<file path="src/rtl/axi_lite_cmd_queue.sv">
// axi_lite_cmd_queue
// Command FIFO in front of axi_lite_master. Commands are issued one at a time,
// and completion is detected from the B/R channel monitor taps.
// Build macro AXI_CMDQ_TIMEOUT_EN: adds a per-command timeout that forces a
// response with rsp_err=1. Without it, WAIT lasts until completion and rsp_err is 0.
//
// state | meaning
// ------+---------------------------------------------------------------
// IDLE  | no command in flight; pops the FIFO head when one is present
// ISSUE | start_* strobe held for START_HOLD cycles; early completion latched
// WAIT  | strobe released, waiting for the matching B or R handshake
// RESP  | response presented until the requester takes it
module axi_lite_cmd_queue #(
    parameter int DEPTH      = 4,
    parameter int START_HOLD = 4,
    parameter int TIMEOUT    = 64
) (
    input  logic        aclk,
    input  logic        areset_n,
    input  logic        cmd_valid,
    output logic        cmd_ready,
    input  logic        cmd_write,
    input  logic [31:0] cmd_addr,
    input  logic [31:0] cmd_wdata,
    output logic        start_read,
    output logic        start_write,
    output logic [31:0] addr,
    output logic [31:0] data,
    input  logic        mon_bvalid,
    input  logic        mon_bready,
    input  logic        mon_rvalid,
    input  logic        mon_rready,
    input  logic [31:0] mon_rdata,
    output logic        rsp_valid,
    input  logic        rsp_ready,
    output logic        rsp_write,
    output logic [31:0] rsp_rdata,
    output logic        rsp_err
);
    localparam int PW = $clog2(DEPTH);
    localparam int CW = PW + 1;

    typedef logic [31:0] addr_t;
    typedef logic [31:0] data_t;

    typedef struct packed {
        logic  wr;
        addr_t a;
        data_t d;
    } entry_t;

    typedef enum logic [1:0] {
        S_IDLE  = 2'd0,
        S_ISSUE = 2'd1,
        S_WAIT  = 2'd2,
        S_RESP  = 2'd3
    } state_t;

    if (DEPTH < 2 || (DEPTH & (DEPTH - 1)) != 0 || START_HOLD < 1 || START_HOLD > 15
        || TIMEOUT < 1) begin : g_param_check
        $error("axi_lite_cmd_queue: illegal parameter set");
    end

    entry_t        mem_q [DEPTH];
    logic [PW-1:0] wr_ptr_q, rd_ptr_q;
    logic [CW-1:0] cnt_q;

    state_t        state_q, state_d;
    logic [3:0]    hold_q, hold_d;
    logic          wr_q, wr_d;
    addr_t         addr_q, addr_d;
    data_t         data_q, data_d;
    logic          done_q, done_d;
    data_t         rdata_q, rdata_d;

    logic          push, pop, empty, full, hit;
    entry_t        head;

    assign empty     = (cnt_q == '0);
    assign full      = (cnt_q == CW'(DEPTH));
    assign cmd_ready = !full;
    assign push      = cmd_valid && cmd_ready;
    assign pop       = (state_q == S_IDLE) && !empty;
    assign head      = mem_q[rd_ptr_q];
    assign hit       = wr_q ? (mon_bvalid && mon_bready) : (mon_rvalid && mon_rready);

`ifdef AXI_CMDQ_TIMEOUT_EN
    localparam int TW = $clog2(TIMEOUT + 1);
    logic [TW-1:0] to_q, to_d;
    logic          err_q, err_d;
    logic          expire;

    assign expire  = (to_q == TW'(1));
    assign rsp_err = err_q;

    // Timeout down-counter and error flag.
    always_ff @(posedge aclk or negedge areset_n) begin
        if (!areset_n) begin
            to_q  <= '0;
            err_q <= 1'b0;
        end else begin
            to_q  <= to_d;
            err_q <= err_d;
        end
    end
`else
    assign rsp_err = 1'b0;
`endif

    // Command storage; contents need no reset because occupancy gates every read.
    always_ff @(posedge aclk) begin
        if (push) begin
            mem_q[wr_ptr_q] <= {cmd_write, cmd_addr, cmd_wdata};
        end
    end

    // FIFO pointers and occupancy; a same-cycle pop never frees room for a push.
    always_ff @(posedge aclk or negedge areset_n) begin
        if (!areset_n) begin
            wr_ptr_q <= '0;
            rd_ptr_q <= '0;
            cnt_q    <= '0;
        end else begin
            if (push) wr_ptr_q <= wr_ptr_q + PW'(1);
            if (pop)  rd_ptr_q <= rd_ptr_q + PW'(1);
            case ({push, pop})
                2'b10:   cnt_q <= cnt_q + CW'(1);
                2'b01:   cnt_q <= cnt_q - CW'(1);
                default: cnt_q <= cnt_q;
            endcase
        end
    end

    // Sequencer state and issue/response registers.
    always_ff @(posedge aclk or negedge areset_n) begin
        if (!areset_n) begin
            state_q <= S_IDLE;
            hold_q  <= '0;
            wr_q    <= 1'b0;
            addr_q  <= '0;
            data_q  <= '0;
            done_q  <= 1'b0;
            rdata_q <= '0;
        end else begin
            state_q <= state_d;
            hold_q  <= hold_d;
            wr_q    <= wr_d;
            addr_q  <= addr_d;
            data_q  <= data_d;
            done_q  <= done_d;
            rdata_q <= rdata_d;
        end
    end

    // Next-state logic: pop, strobe hold, completion capture, response handoff.
    always_comb begin
        state_d = state_q;
        hold_d  = hold_q;
        wr_d    = wr_q;
        addr_d  = addr_q;
        data_d  = data_q;
        done_d  = done_q;
        rdata_d = rdata_q;
`ifdef AXI_CMDQ_TIMEOUT_EN
        to_d    = to_q;
        err_d   = err_q;
        if ((state_q == S_ISSUE || state_q == S_WAIT) && to_q != '0) begin
            to_d = to_q - TW'(1);
        end
`endif
        case (state_q)
            S_IDLE: begin
                if (pop) begin
                    wr_d    = head.wr;
                    addr_d  = head.a;
                    data_d  = head.wr ? head.d : '0;
                    hold_d  = 4'(START_HOLD);
                    done_d  = 1'b0;
                    rdata_d = '0;
`ifdef AXI_CMDQ_TIMEOUT_EN
                    to_d    = TW'(TIMEOUT);
                    err_d   = 1'b0;
`endif
                    state_d = S_ISSUE;
                end
            end
            S_ISSUE: begin
                hold_d = hold_q - 4'd1;
                if (hit && !done_q) begin
                    done_d  = 1'b1;
                    rdata_d = wr_q ? '0 : mon_rdata;
                end
                if (hold_q == 4'd1) begin
                    state_d = (done_q || hit) ? S_RESP : S_WAIT;
                end
`ifdef AXI_CMDQ_TIMEOUT_EN
                if (expire && !done_q && !hit) begin
                    err_d   = 1'b1;
                    rdata_d = '0;
                    state_d = S_RESP;
                end
`endif
            end
            S_WAIT: begin
                if (hit) begin
                    rdata_d = wr_q ? '0 : mon_rdata;
                    state_d = S_RESP;
                end
`ifdef AXI_CMDQ_TIMEOUT_EN
                else if (expire) begin
                    err_d   = 1'b1;
                    rdata_d = '0;
                    state_d = S_RESP;
                end
`endif
            end
            S_RESP: begin
                if (rsp_ready) state_d = S_IDLE;
            end
            default: state_d = S_IDLE;
        endcase
    end

    assign start_write = (state_q == S_ISSUE) &&  wr_q;
    assign start_read  = (state_q == S_ISSUE) && !wr_q;
    assign addr        = addr_q;
    assign data        = data_q;
    assign rsp_valid   = (state_q == S_RESP);
    assign rsp_write   = wr_q;
    assign rsp_rdata   = rdata_q;

endmodule

</file>
<file path="config.mk">
export PLATFORM = ihp-sg13g2
export DESIGN_NAME = axi_lite_cmd_queue
export DESIGN_NICKNAME = d
export VERILOG_FILES = /design/src/rtl/axi_lite_cmd_queue.sv
export SDC_FILE = /design/constraint.sdc
export NUM_CORES = 1
export LEC_CHECK = 0
export BUFFER_PORTS_ARGS = -buffer_cell sg13g2_buf_2
export CAP_MARGIN = 5
export CORE_MARGIN = 25
export CORE_UTILIZATION = 38
export CTS_CLUSTER_SIZE = 8
export DETAILED_ROUTE_END_ITERATION = 8
export PLACE_DENSITY = 0.59
export SKIP_CTS_REPAIR_TIMING = 1
export SYNTH_ARGS = -nofsm -noshare
export SYNTH_HDL_FRONTEND = slang
export SYNTH_SLANG_ARGS = --single-unit
</file>
<file path="constraint.sdc">
create_clock -name aclk -period 2.29 [get_ports aclk]
set_clock_uncertainty 0.2 [all_clocks]
set_input_delay 0.1145 -clock aclk [delete_from_list [all_inputs] [get_ports aclk]]
set_output_delay 0.1145 -clock aclk [all_outputs]
set_load 0.005 [all_outputs]
</file>
# Word level (Yosys, flattened, before mapping)
# Memory sizes are Yosys's and may differ from the RTL's.
# Cells that the tools add are included.
# op_classes
add_sub_neg	5
multipliers	0
div_mod_pow	0
n_lt_le_gt_ge	0
eq_ne	12
n_shift	0
muxes	21
n_bitwise	0
n_reduce_logical	22
# op_table
cell	n
$mux W32	5
$pmux W32 S3	1
$mux W2	4
$ne A2 B2 Y1 const B	4
$pmux W2 S4	1
$pmux W4 S2	1
$reduce_and A4 Y1	2
$logic_and A1 B1 Y1	7
$eq A2 B2 Y1 const B	3
$mux W1	6
$pmux W3 S2	1
$add A2 B1 Y2 const B	2
$eq A2 B1 Y1 const B	2
$eq A4 B1 Y1 const B	1
$logic_not A1 Y1	4
$mux W4	1
$reduce_and A2 Y1	2
$reduce_bool A2 Y1	2
$sub A4 B1 Y4 const B	1
$add A3 B1 Y3 const B	1
$eq A3 B3 Y1 const B	1
$logic_not A3 Y1	1
$reduce_and A3 Y1	1
$reduce_bool A3 Y1	1
other kinds (5)	5
# totals
ff_bits	111
latch_bits	0
mem_bits_rw	260
rom_bits	0
inputBits	105
output_inout_bits	102
mem_count	1
# memory_table
memory	words	word_bits	rd	rd_clocked_by_memory_dff	write_ports	line	text
mem_q	4	65	1	0	1	64	entry_t mem_q [DEPTH];

# Logic depth before layout (Yosys ltp)
# Gate-level depths: netlist of run 1.
# depth
ltp_word	6
ltp_mapped	8
depth_no_buf	4

# Worst setup path after synthesis of run 1
# Ideal clock, no wire load.
# synth_path
kind	reg2reg
from	register state_q[1]
to	register rdata_q[0] (netlist: rsp_rdata[0])
setup_time_ns	0.119
arrival_ns	0.942
required_time_ns	1.971
path_slack_ns	1.029
path_stages_with_launch	8
path_buffers	3
period_less_slack_ns	1.261
path_cell_list	dfrbpq_1 buf_16 nand2b_2 o21ai_1 buf_4 a21oi_2 buf_8 a21o_1
# synth_via
elab_chain_len	4
word_cells_on_any_way	10
# synth_lines
element	line	text
start, declared	68	state_t state_q, state_d;
start signal, assigned	145	state_q <= state_d;
$logic_not A2 Y1	83, 171	
$logic_and A1 B1 Y1	83	assign pop = (state_q == S_IDLE) && !empty;
$ne A2 B2 Y1 (no line)	-	
$reduce_and A4 Y1 (no line)	-	
end signal, assigned	151	rdata_q <= rdata_d;
end, declared	74	data_t rdata_q, rdata_d;
# Parallel ways exist; a longest one is shown, timed or not.
# A chain may end at the register's enable or synchronous reset.

# Worst setup path after layout of run 1
# layout_path
from	register state_q[1]
to	register addr_q[3] (netlist: addr[3])
# layout_via
elab_chain_len	3
# layout_lines
element	line	text
$logic_not A2 Y1 (*)	83, 171	
$logic_and A1 B1 Y1	83	
$reduce_and A2 Y1 (no line) (*)	-	
end signal, assigned	148	addr_q <= addr_d;
end, declared	71	addr_t addr_q, addr_d;
# Every way passes the cells marked *; elsewhere a longest branch is shown, timed or not.

==> results.tsv, run 1 <==
stage	metric	value	unit
run_status	status	finished clean	
critical_path	CP arrival	1.84	ns
critical_path	Worst Setup SP	state_q[1]	
route	initial drt markers	319	
grt	largest net degree at the start of global routing	9	
synth	Ys Warns	1	
grt	Total Routing Usage GR	6.62	%
route	Metal4 wire len	482	um
critical_path	CP Launch Type	register	
grt	first-pass GRT wire length	81600	um
final_layout	# diodes	0	
final_layout	Fillers	4102	
clock_tree	Root Driver	buf_16	
floorplan	# rows	73	
clock_tree	Clock Sinks	371	
place	Detailed Place HPWL	42400	um
final_layout	final cell count without fillers	1718	
timing	final worst slack	0.411	ns
clock_tree	CTS tree	done	
clock_tree	CTS max path bufs	3	
timing	pins over their fanout limit	0	
synth	FF+latch count, synth	371	
grt	vias in the first global route	10533	
floorplan	Initial Util	38.4	%
timing	# setup viols final	0	
hold_path	Worst Hold Class	input port to register	
grt	initial antenna violation count	0	
route	wire length on Metal2	29200	um
timing	Final Hold Fails	0	
route	drt pass-1 iters	4	
timing	setup TNS	0	ns
route	Metal3 routed WL	26900	um
floorplan	Die Y-Extent	328	um
route	DR vias	9821	
critical_path	FF-to-FF End	addr[3]	
critical_path	Setup CP Type	register to register	
synth	Yosys top cell area share	61.7	%
critical_path	Worst R2R Setup Slack	0.41	ns
floorplan	Ports	207	
hold_path	hold path start	mon_rvalid	
timing	unrepaired setup endpoints after global routing	false	
route	Post-DRT Antenna Nets	0	
hold_path	hold path cells	5	
synth	most numerous cell in the Yosys netlist	dfrbpq_1	
floorplan	Tapcells	0	
route	Via density	5.72	
synth	Synth area leader	dfrbpq_1	
hold_path	sink of the worst hold path	rsp_rdata[13]	
timing	post-route minimum period	1.88	ns
route	DRC errors left	0	
grt	GRT overflow	0	
clock_tree	Skew-Pair Late Insertion Delay	0.28	ns
clock_tree	Worst-path clk slew	0.03	ns
timing	Relative slew margins	81.3	%
floorplan	die width	328	um
critical_path	crit path max fanout	8	
critical_path	CP Capture Type	register	
timing	count of pins over their slew limit	0	
synth	Cells after Synth	1043	
floorplan	Die Footprint	108000	um2
critical_path	FF-to-FF Start	state_q[1]	
critical_path	reg2reg path depth	6	
run	Max-cap violations	0	
route	total wire length	56600	um
power_and_ir_drop	Pwr per Cell Area	709	nW/um2
critical_path	Required @ worst endpoint	2.25	ns
synth	syn_area_per_cell	28.2	um2
place	dpl ws	0.360	ns
synth	Cell variety after synth	35	
timing	Max Clk Rate	532	MHz
synth	most frequent cells after synthesis	dfrbpq_1, mux2_1, mux4_1, o21ai_1, inv_1	
synth	sequential area share after synthesis	61.7	%
final_layout	ratio of cells with drive above 1 in the final layout	16.8	%
synth	synth top area cells	dfrbpq_1, mux2_1, mux4_1	
clock_tree	total CTS buffers	56	
timing	Least-Margin Pin Slew	0.468	ns
synth	cell area after synthesis	29400	um2
clock_tree	CTS H-tree lvls	3	
route	WL/cell	33.0	um
place	placed insts	1559	
place	GPL Wtd Cong	0.550	
power_and_ir_drop	Lkg Pwr	2770	nW
final_layout	nets@finish	1823	
floorplan	core area	76700	um2
power_and_ir_drop	Worst VDD drop	7.51	mV
place	number of buffers added on ports	205	
timing	Final Cycle Share	82.0	%
final_layout	synth-to-layout area growth	26.6	%
synth	ys flop type	dfrbpq_1	
==> report_power, final <==
group          switching (mW)  internal (mW)
combinational            2.53           4.09
clock                    1.91           3.68
sequential               1.12           13.1
total                    5.56           20.8
==> logic make-up after synthesis <==
family	count (synthesis)	synth area share (%)
buffers and inverters	118	4.74
other	2	0.0493
xor gates and xnor gates	8	0.394
and+or+nand+nor	104	3.67
muxes	357	26.4
DFF	371	61.7
AOI/OAI and AO/OA	83	3.03
==> cells in the final DEF (no fill, tap or decap), types with 39 or more instances in the layout <==
cell           netlist  final
buf_16               1     58
mux4_1              65     65
inv_1               39     39
buf_1               14    112
o21ai_1             42     42
tiehi                1    260
mux2_1             292    292
dlygate4sd3_1        0    101
dfrbpq_1           371    371
buf_2               20    222
==> how the worst max path moves through the flow <==
stage,depth (start not counted),end,slack [ns]
2_1_floorplan,7,rsp_rdata[0],1.03
3_3_place_gp,6,addr[3],0.45
3_5_place_dp,6,addr[3],0.36
4_1_cts,7,mem_q[2][43],0.36
5_1_grt,7,mem_q[2][43],0.25
6_report,6,addr[3],0.41
==> worst max-delay path, cell delays in order (launching register included) <==
cell and delay (ns):
dfrbpq_1 0.17, buf_1 0.15, nor2_2 0.17, and2_1 0.25, buf_1 0.31, buf_1 0.28, mux2_1 0.21
==> final cells by class <==
cell class | instances | area (um2) | share of cell area (%)
inverter | 39 | 212 | 0.569
multi-input combinational | 552 | 9860 | 26.5
tie | 261 | 1890 | 5.08
sequential | 371 | 18200 | 48.8
timing repair buffer | 437 | 4510 | 12.1
clock buffer | 58 | 2630 | 7.06
==> registers in the layout, indices dropped and copies added (netlist names) <==
name	count
addr	32
rsp_write	1
done_q	1
rsp_rdata	32
data	32
hold_q	4
mem_q	260
rd_ptr_q	2
wr_ptr_q	2
cnt_q	3
state_q	2
==> metrics by stage <==
stage | hold slack (ns) | utilization (%) | total power, mW | cell area (um2)
floorplan | 0.0115 | - | 19.0 | 31300
global placement | 0.0829 | 43.0 | 20.8 | 33000
detailed placement | 0.0912 | 43.0 | 20.9 | 33000
CTS | -0.201 | 46.5 | 26.6 | 35600
global route | 0.0204 | 48.6 | 27.7 | 37300
finish | 0.0498 | 48.6 | 26.4 | 37300
==> routing by layer <==
metal | track usage, % | vias to the layer above | share of wire [%]
Metal5 | 0 | - | 0
Metal2 | 15.2 | 4515 | 52
Metal4 | 0 | 0 | 0.85
Metal1 | - | 5247 | -
Metal3 | 11.6 | 59 | 48
Power figures use the tool's default switching activity.
==> run 2: changes to the inputs <==
- ABC_AREA: default -> 1
- PLACE_DENSITY: 0.59 -> 0.6
- clock period: 2.29 -> 1.6 ns (I/O delays scaled with it)
==> run 2 against run 1 <==
Routed wire length rose by 9.7%. First-iteration DRC count increased by 94%. Via count up 39%. Non-clock buffer count rose by 109. Clock power is 43% higher. Sequential power up 39%. Cell count is 47% higher. Total power up 42%. Global-route usage up 0.38 points.
==> results.tsv, run 2 <==
stage	metric	value	unit	change
place	GPL Wtd Cong	0.528		-4.0%
route	Metal4 wire len	1000	um	+110%
clock_tree	Clock Sinks	371		unchanged
power_and_ir_drop	switching pwr	9.76	mW	+75%
hold_path	Worst Hold Class	register to register		
final_layout	Largest Register	mem_q		
floorplan	die width	335	um	+1.9%
synth	Cell variety after synth	27		-23%
run	Max-cap violations	0		unchanged
grt	largest net degree at the start of global routing	9		unchanged
synth	cell area after synthesis	30800	um2	+4.6%
critical_path	crit path max fanout	8		unchanged
power_and_ir_drop	Worst VDD drop	18.8	mV	+150%
synth	most numerous cell in the Yosys netlist	nand2_1		
timing	unrepaired setup endpoints after global routing	false		
route	drt pass-1 iters	4		unchanged
floorplan	Initial Util	38.8	%	+0.37 points
clock_tree	CTS max path bufs	3		unchanged
critical_path	CP Capture Type	register		
grt	Total Routing Usage GR	7.00	%	+0.38 points
floorplan	# rows	74		+1.4%
route	initial drt markers	619		+94%
route	WL/cell	24.5	um	-26%
route	DR vias	13630		+39%
final_layout	most frequent cells in the layout	nand2_1, dfrbpq_1, o21ai_1, tiehi, buf_2		
clock_tree	total CTS buffers	56		unchanged
place	placed insts	2371		+52%
route	Metal3 routed WL	27600	um	+2.7%
critical_path	CP Launch Type	register		
timing	Final Hold Fails	0		unchanged
synth	Ys Warns	1		unchanged
power_and_ir_drop	Lkg Pwr	2780	nW	+0.44%
synth	Synth area leader	dfrbpq_1		
final_layout	Design Area, Final	39100	um2	+4.9%
clock_tree	Worst-path clk slew	0.02	ns	about the same
final_layout	commonest non-fill, non-tap cell in the layout	nand2_1		
clock_tree	CTS tree	done		
place	number of buffers added on ports	205		unchanged
critical_path	Required @ worst endpoint	1.54	ns	-0.71 ns
synth	sequential area share after synthesis	59.0	%	-2.7 points
synth	Cells after Synth	1801		+73%
synth	ys flop type	dfrbpq_1		
power_and_ir_drop	Comb pwr share	25.9	%	+0.9 points
critical_path	CP arrival	1.44	ns	-0.40 ns
synth	syn_area_per_cell	17.1	um2	-39%
critical_path	Worst R2R Setup Slack	0.09	ns	-0.32 ns
run_status	status	finished clean		
floorplan	core area	79500	um2	+3.6%
grt	vias in the first global route	13873		+32%
grt	first-pass GRT wire length	93500	um	+15%
floorplan	Die Y-Extent	335	um	+1.9%
timing	Final Cycle Share	94.2	%	+12 points
clock_tree	Root Driver	buf_16		
final_layout	nets@finish	2639		+45%
synth	Yosys top cell area share	59.0	%	-2.7 points
floorplan	Tapcells	0		unchanged
route	Post-DRT Antenna Nets	0		unchanged
place	Detailed Place HPWL	48200	um	+14%
timing	Least-Margin Pin Slew	0.260	ns	-0.209 ns
synth	most frequent cells after synthesis	nand2_1, dfrbpq_1, o21ai_1, inv_1, a21oi_1		
floorplan	Die Footprint	112000	um2	+3.9%
synth	synth top area cells	dfrbpq_1, nand2_1, o21ai_1		
timing	# setup viols final	0		unchanged
route	DRC errors left	0		unchanged
grt	GRT overflow	0		unchanged
timing	Relative slew margins	89.6	%	+8.3 points
final_layout	Fillers	4572		+11%
place	DP Area	34700	um2	+5.3%
grt	initial antenna violation count	0		unchanged
floorplan	Ports	207		unchanged
critical_path	Setup CP Type	register to register		
power_and_ir_drop	Pint	27.7	mW	+33%
power_and_ir_drop	Reg power frac	52.8	%	-1.0 points
timing	Max Clk Rate	664	MHz	+25%
final_layout	ratio of cells with drive above 1 in the final layout	13.7	%	-3.0 points
timing	pins over their fanout limit	0		unchanged
power_and_ir_drop	clock power share	21.3	%	about the same
final_layout	max FFs per register	260		unchanged
route	total wire length	62100	um	+9.7%
final_layout	final cell count without fillers	2534		+47%
route	Via density	5.38		-5.9%
timing	post-route minimum period	1.51	ns	-0.371 ns
route	wire length on Metal2	33500	um	+15%
final_layout	# diodes	0		unchanged
clock_tree	Skew-Pair Late Insertion Delay	0.28	ns	about the same
clock_tree	CTS H-tree lvls	3		unchanged
power_and_ir_drop	Pwr Total	37.5	mW	+42%
timing	count of pins over their slew limit	0		unchanged
synth	FF+latch count, synth	371		unchanged
power_and_ir_drop	Sw Share	26.0	%	+5.0 points
power_and_ir_drop	Pwr per Cell Area	959	nW/um2	+35%
timing	setup TNS	0	ns	unchanged
final_layout	synth-to-layout area growth	26.8	%	
run 2: changes by cell type in the layout (fill, tap and decap cells not counted), sizes merged, moves of 65 or more:
cell	change
nand2	+509
o21ai	+325
mux2	-260
buf	+108
a21oi	+95
inv	+80
mux4	-65
run 2: kinds of logic (layout without fill, tap and decap cells):
family / Yosys count / in the layout / synth area share (%)
AO/OA/AOI/OAI: 502 / 502 / 15.0
XOR/XNOR: 5 / 5 / 0.236
buffers and inverters: 249 / 723 / 8.21
other: 2 / 261 / 0.0471
AND/OR/NAND/NOR: 640 / 640 / 15.6
flip-flops: 371 / 371 / 59.0
multiplexers: 32 / 32 / 1.88
run 2: per-stage QoR:
step	utilization [%]	hold slack, ns	setup slack [ns]
after floorplan	-	-0.0230	0.361
after global placement	43.7	0.0727	0.120
after detailed placement	43.7	0.0770	0.0538
after CTS	47.0	-0.215	0.0407
after global routing	49.2	0.0962	0.00323
final	49.2	0.0819	0.0929
run 2: cell type report:
cell class / count / area, um2 / area share [%]
Clock buffer: 58 / 2630 / 6.73
Tie cell: 261 / 1890 / 4.85
Sequential cell: 371 / 18200 / 46.5
Inverter: 119 / 662 / 1.69
Timing Repair Buffer: 546 / 5630 / 14.4
Multi-Input combinational cell: 1179 / 10100 / 25.8
run 2: worst max-delay path, cell delays in order (launching register included):
cell      delay [ns]
dfrbpq_1        0.21
nor2_2          0.09
nand2_2         0.05
nand2_2         0.10
inv_4           0.05
nand3_1         0.14
buf_8           0.13
buf_2           0.09
buf_8           0.09
buf_2           0.11
o21ai_1         0.11
run 2: path summary, 6_finish.rpt:
kind,from,end,cells past startpoint
min in group asynchronous,areset_n,rsp_rdata[20],3
worst max-delay path,cnt_q[0],mem_q[1][35],10
worst max register to register,cnt_q[0],mem_q[1][35],10
max in group asynchronous,areset_n,addr[22],4
worst min-delay path,rsp_rdata[25],rsp_rdata[25],2
worst min register to register,rsp_rdata[25],rsp_rdata[25],2
run 2: per-layer routing:
metal,GRT usage [%],up-vias,share of wire [%]
Metal2,16.7,6054,54
Metal5,0,-,0.0097
Metal4,0.0151,2,1.6
Metal1,-,7412,-
Metal3,11.8,162,44
run 2: power by group through the flow:
stage	combinational, mW	sequential (mW)	clock (mW)
after floorplan	6.79	19.5	0
after global placement	9.37	19.8	0
after detailed placement	9.58	19.9	0
after CTS	9.64	19.8	8.08
after global routing	11.1	20.1	8.41
final	9.72	19.8	7.97
==> run 3: changes to the inputs <==
- REMOVE_ABC_BUFFERS: default -> 1
==> run 3 against run 2 <==
Clock power hardly changed. Register-to-register slack better by 0.03 ns. Routed wire length is 3.8% higher. Critical path depth is 1 lower. Cell count hardly changed. Global-route usage is 0.23 points higher. Via count is 0.47% higher. Sequential share of layout area is 0.13 points higher. Setup slack better by 0.034 ns. Highest routed layer unchanged. Maximum frequency is 2.3% higher. Clock-buffer cell count stayed put. Design area is 0.26% lower.
==> results.tsv, run 3 (synthesis gave the netlist of run 2 again) <==
stage	metric	value	unit	change
run_status	status	finished clean		
critical_path	Worst R2R Setup Slack	0.13	ns	+0.03 ns
route	WL/cell	25.5	um	+3.8%
final_layout	synth-to-layout area growth	26.5	%	
timing	post-route minimum period	1.47	ns	-0.0340 ns
timing	unrepaired setup endpoints after global routing	false		
final_layout	ratio of cells with drive above 1 in the final layout	14.1	%	+0.32 points
floorplan	# rows	74		unchanged
clock_tree	CTS tree	done		
place	number of buffers added on ports	205		unchanged
floorplan	core area	79500	um2	unchanged
floorplan	Die Y-Extent	335	um	unchanged
clock_tree	total CTS buffers	56		unchanged
timing	count of pins over their slew limit	0		unchanged
timing	Final Hold Fails	0		unchanged
critical_path	Setup CP Type	register to register		
timing	Max Clk Rate	679	MHz	+2.3%
power_and_ir_drop	Reg power frac	53.0	%	+0.2 points
route	Via density	5.41		+0.51%
grt	initial antenna violation count	0		unchanged
timing	WHS	0.0278	ns	-0.0541 ns
floorplan	Die Footprint	112000	um2	unchanged
clock_tree	Worst-path clk slew	0.02	ns	about the same
final_layout	final cell count without fillers	2533		-0.039%
power_and_ir_drop	Lkg Pwr	2770	nW	-0.15%
place	Detailed Place HPWL	49600	um	+2.9%
floorplan	Initial Util	38.8	%	unchanged
critical_path	CP Capture Type	register		
critical_path	CP arrival	1.41	ns	-0.03 ns
power_and_ir_drop	Comb pwr share	25.7	%	-0.2 points
floorplan	die width	335	um	unchanged
hold_path	Worst Hold Class	input port to register		
power_and_ir_drop	Sw Share	26.3	%	+0.23 points
timing	# setup viols final	0		unchanged
critical_path	CP Launch Type	register		
clock_tree	Clock Sinks	371		unchanged
route	total wire length	64500	um	+3.8%
route	drt pass-1 iters	5		+1
critical_path	Required @ worst endpoint	1.54	ns	about the same
route	Post-DRT Antenna Nets	0		unchanged
clock_tree	Root Driver	buf_16		
route	initial drt markers	648		+4.7%
clock_tree	CTS max path bufs	3		unchanged
timing	Relative slew margins	88.1	%	-1.5 points
grt	first-pass GRT wire length	96000	um	+2.6%
power_and_ir_drop	Worst VDD drop	21.2	mV	+13%
final_layout	Fillers	4626		+1.2%
final_layout	most frequent cells in the layout	nand2_1, dfrbpq_1, o21ai_1, buf_2, tiehi		
place	placed insts	2374		+0.13%
power_and_ir_drop	Pwr per Cell Area	962	nW/um2	+0.28%
place	GPL Wtd Cong	0.556		+5.3%
grt	vias in the first global route	14017		+1.0%
place	DP Area	34700	um2	-0.24%
power_and_ir_drop	switching pwr	9.85	mW	+0.91%
route	DR vias	13694		+0.47%
power_and_ir_drop	Pint	27.7	mW	-0.30%
timing	Least-Margin Pin Slew	0.298	ns	+0.0388 ns
final_layout	nets@finish	2638		-0.038%
final_layout	max FFs per register	260		unchanged
final_layout	Design Area, Final	39000	um2	-0.26%
grt	Total Routing Usage GR	7.23	%	+0.23 points
final_layout	commonest non-fill, non-tap cell in the layout	nand2_1		
grt	GRT overflow	0		unchanged
critical_path	crit path max fanout	8		unchanged
route	DRC errors left	0		unchanged
timing	pins over their fanout limit	0		unchanged
power_and_ir_drop	clock power share	21.3	%	about the same
run	Max-cap violations	0		unchanged
clock_tree	Skew-Pair Late Insertion Delay	0.28	ns	about the same
final_layout	# diodes	0		unchanged
floorplan	Tapcells	0		unchanged
timing	Final Cycle Share	92.1	%	-2.1 points
final_layout	Largest Register	mem_q		
grt	largest net degree at the start of global routing	9		unchanged
clock_tree	CTS H-tree lvls	3		unchanged
floorplan	Ports	207		unchanged
run 3: cell types whose count changed in the layout (fill, tap and decap cells not counted), sizes merged:
cell,previous run,this run
dlygate4sd3,102,101
run 3: area by class of cell:
cell class / instances / area, um2 / share of cell area (%)
flip-flops and latches: 371 / 18200 / 46.6
multi-input cells: 1179 / 10100 / 25.9
repair buffers: 545 / 5520 / 14.2
clock buffers: 58 / 2630 / 6.75
tie cells: 261 / 1890 / 4.86
inverters: 119 / 662 / 1.70
run 3: per-layer routing:
metal / wire, um / GRT usage, %
Metal4: 1180 / 0.125
Metal3: 30600 / 12.7
Metal2: 32600 / 16.5
Metal5: 16 / 0
run 3: power groups by stage:
stage	clock network, mW	registers [mW]	logic [mW]
6_report	7.98	19.9	9.65
5_1_grt	8.40	20.2	11.0
4_1_cts	8.09	19.9	9.55
3_5_place_dp	0	20.0	9.48
3_3_place_gp	0	19.9	9.28
2_1_floorplan	0	19.7	5.86
run 3: final timing paths:
| check | to | depth (start not counted) | start |
|---|---|---|---|
| min in group asynchronous | addr[12] | 2 | areset_n |
| max reg2reg | mem_q[2][29] | 9 | cnt_q[0] |
| max | mem_q[2][29] | 9 | cnt_q[0] |
| min | state_q[0] | 5 | mon_rready |
| max in group asynchronous | data[26] | 3 | areset_n |
| min reg2reg | mem_q[2][45] | 2 | mem_q[2][45] |
run 3: worst max-delay path, stage by stage, from the launching register on:
cell      delay [ns]
dfrbpq_1        0.19
nor2_2          0.12
nand2_2         0.08
nand2_2         0.09
inv_4           0.05
nand3_1         0.07
buf_1           0.19
buf_1           0.21
nand2_1         0.08
o21ai_1         0.05
run 3: per-stage QoR:
| stage | utilization [%] | total power, mW | setup WS [ns] | TNS [ns] |
|---|---|---|---|---|
| 2_1_floorplan | - | 25.5 | -2.52 | -700.19 |
| 3_5_place_dp | 43.6 | 29.5 | 0.0716 | 0 |
| 5_1_grt | 49.0 | 39.6 | 0.00347 | 0 |
| 6_report | 49.0 | 37.5 | 0.127 | 0 |
| 4_1_cts | 46.9 | 37.6 | 0.0548 | 0 |
| 3_3_place_gp | 43.6 | 29.2 | 0.0930 | 0 |
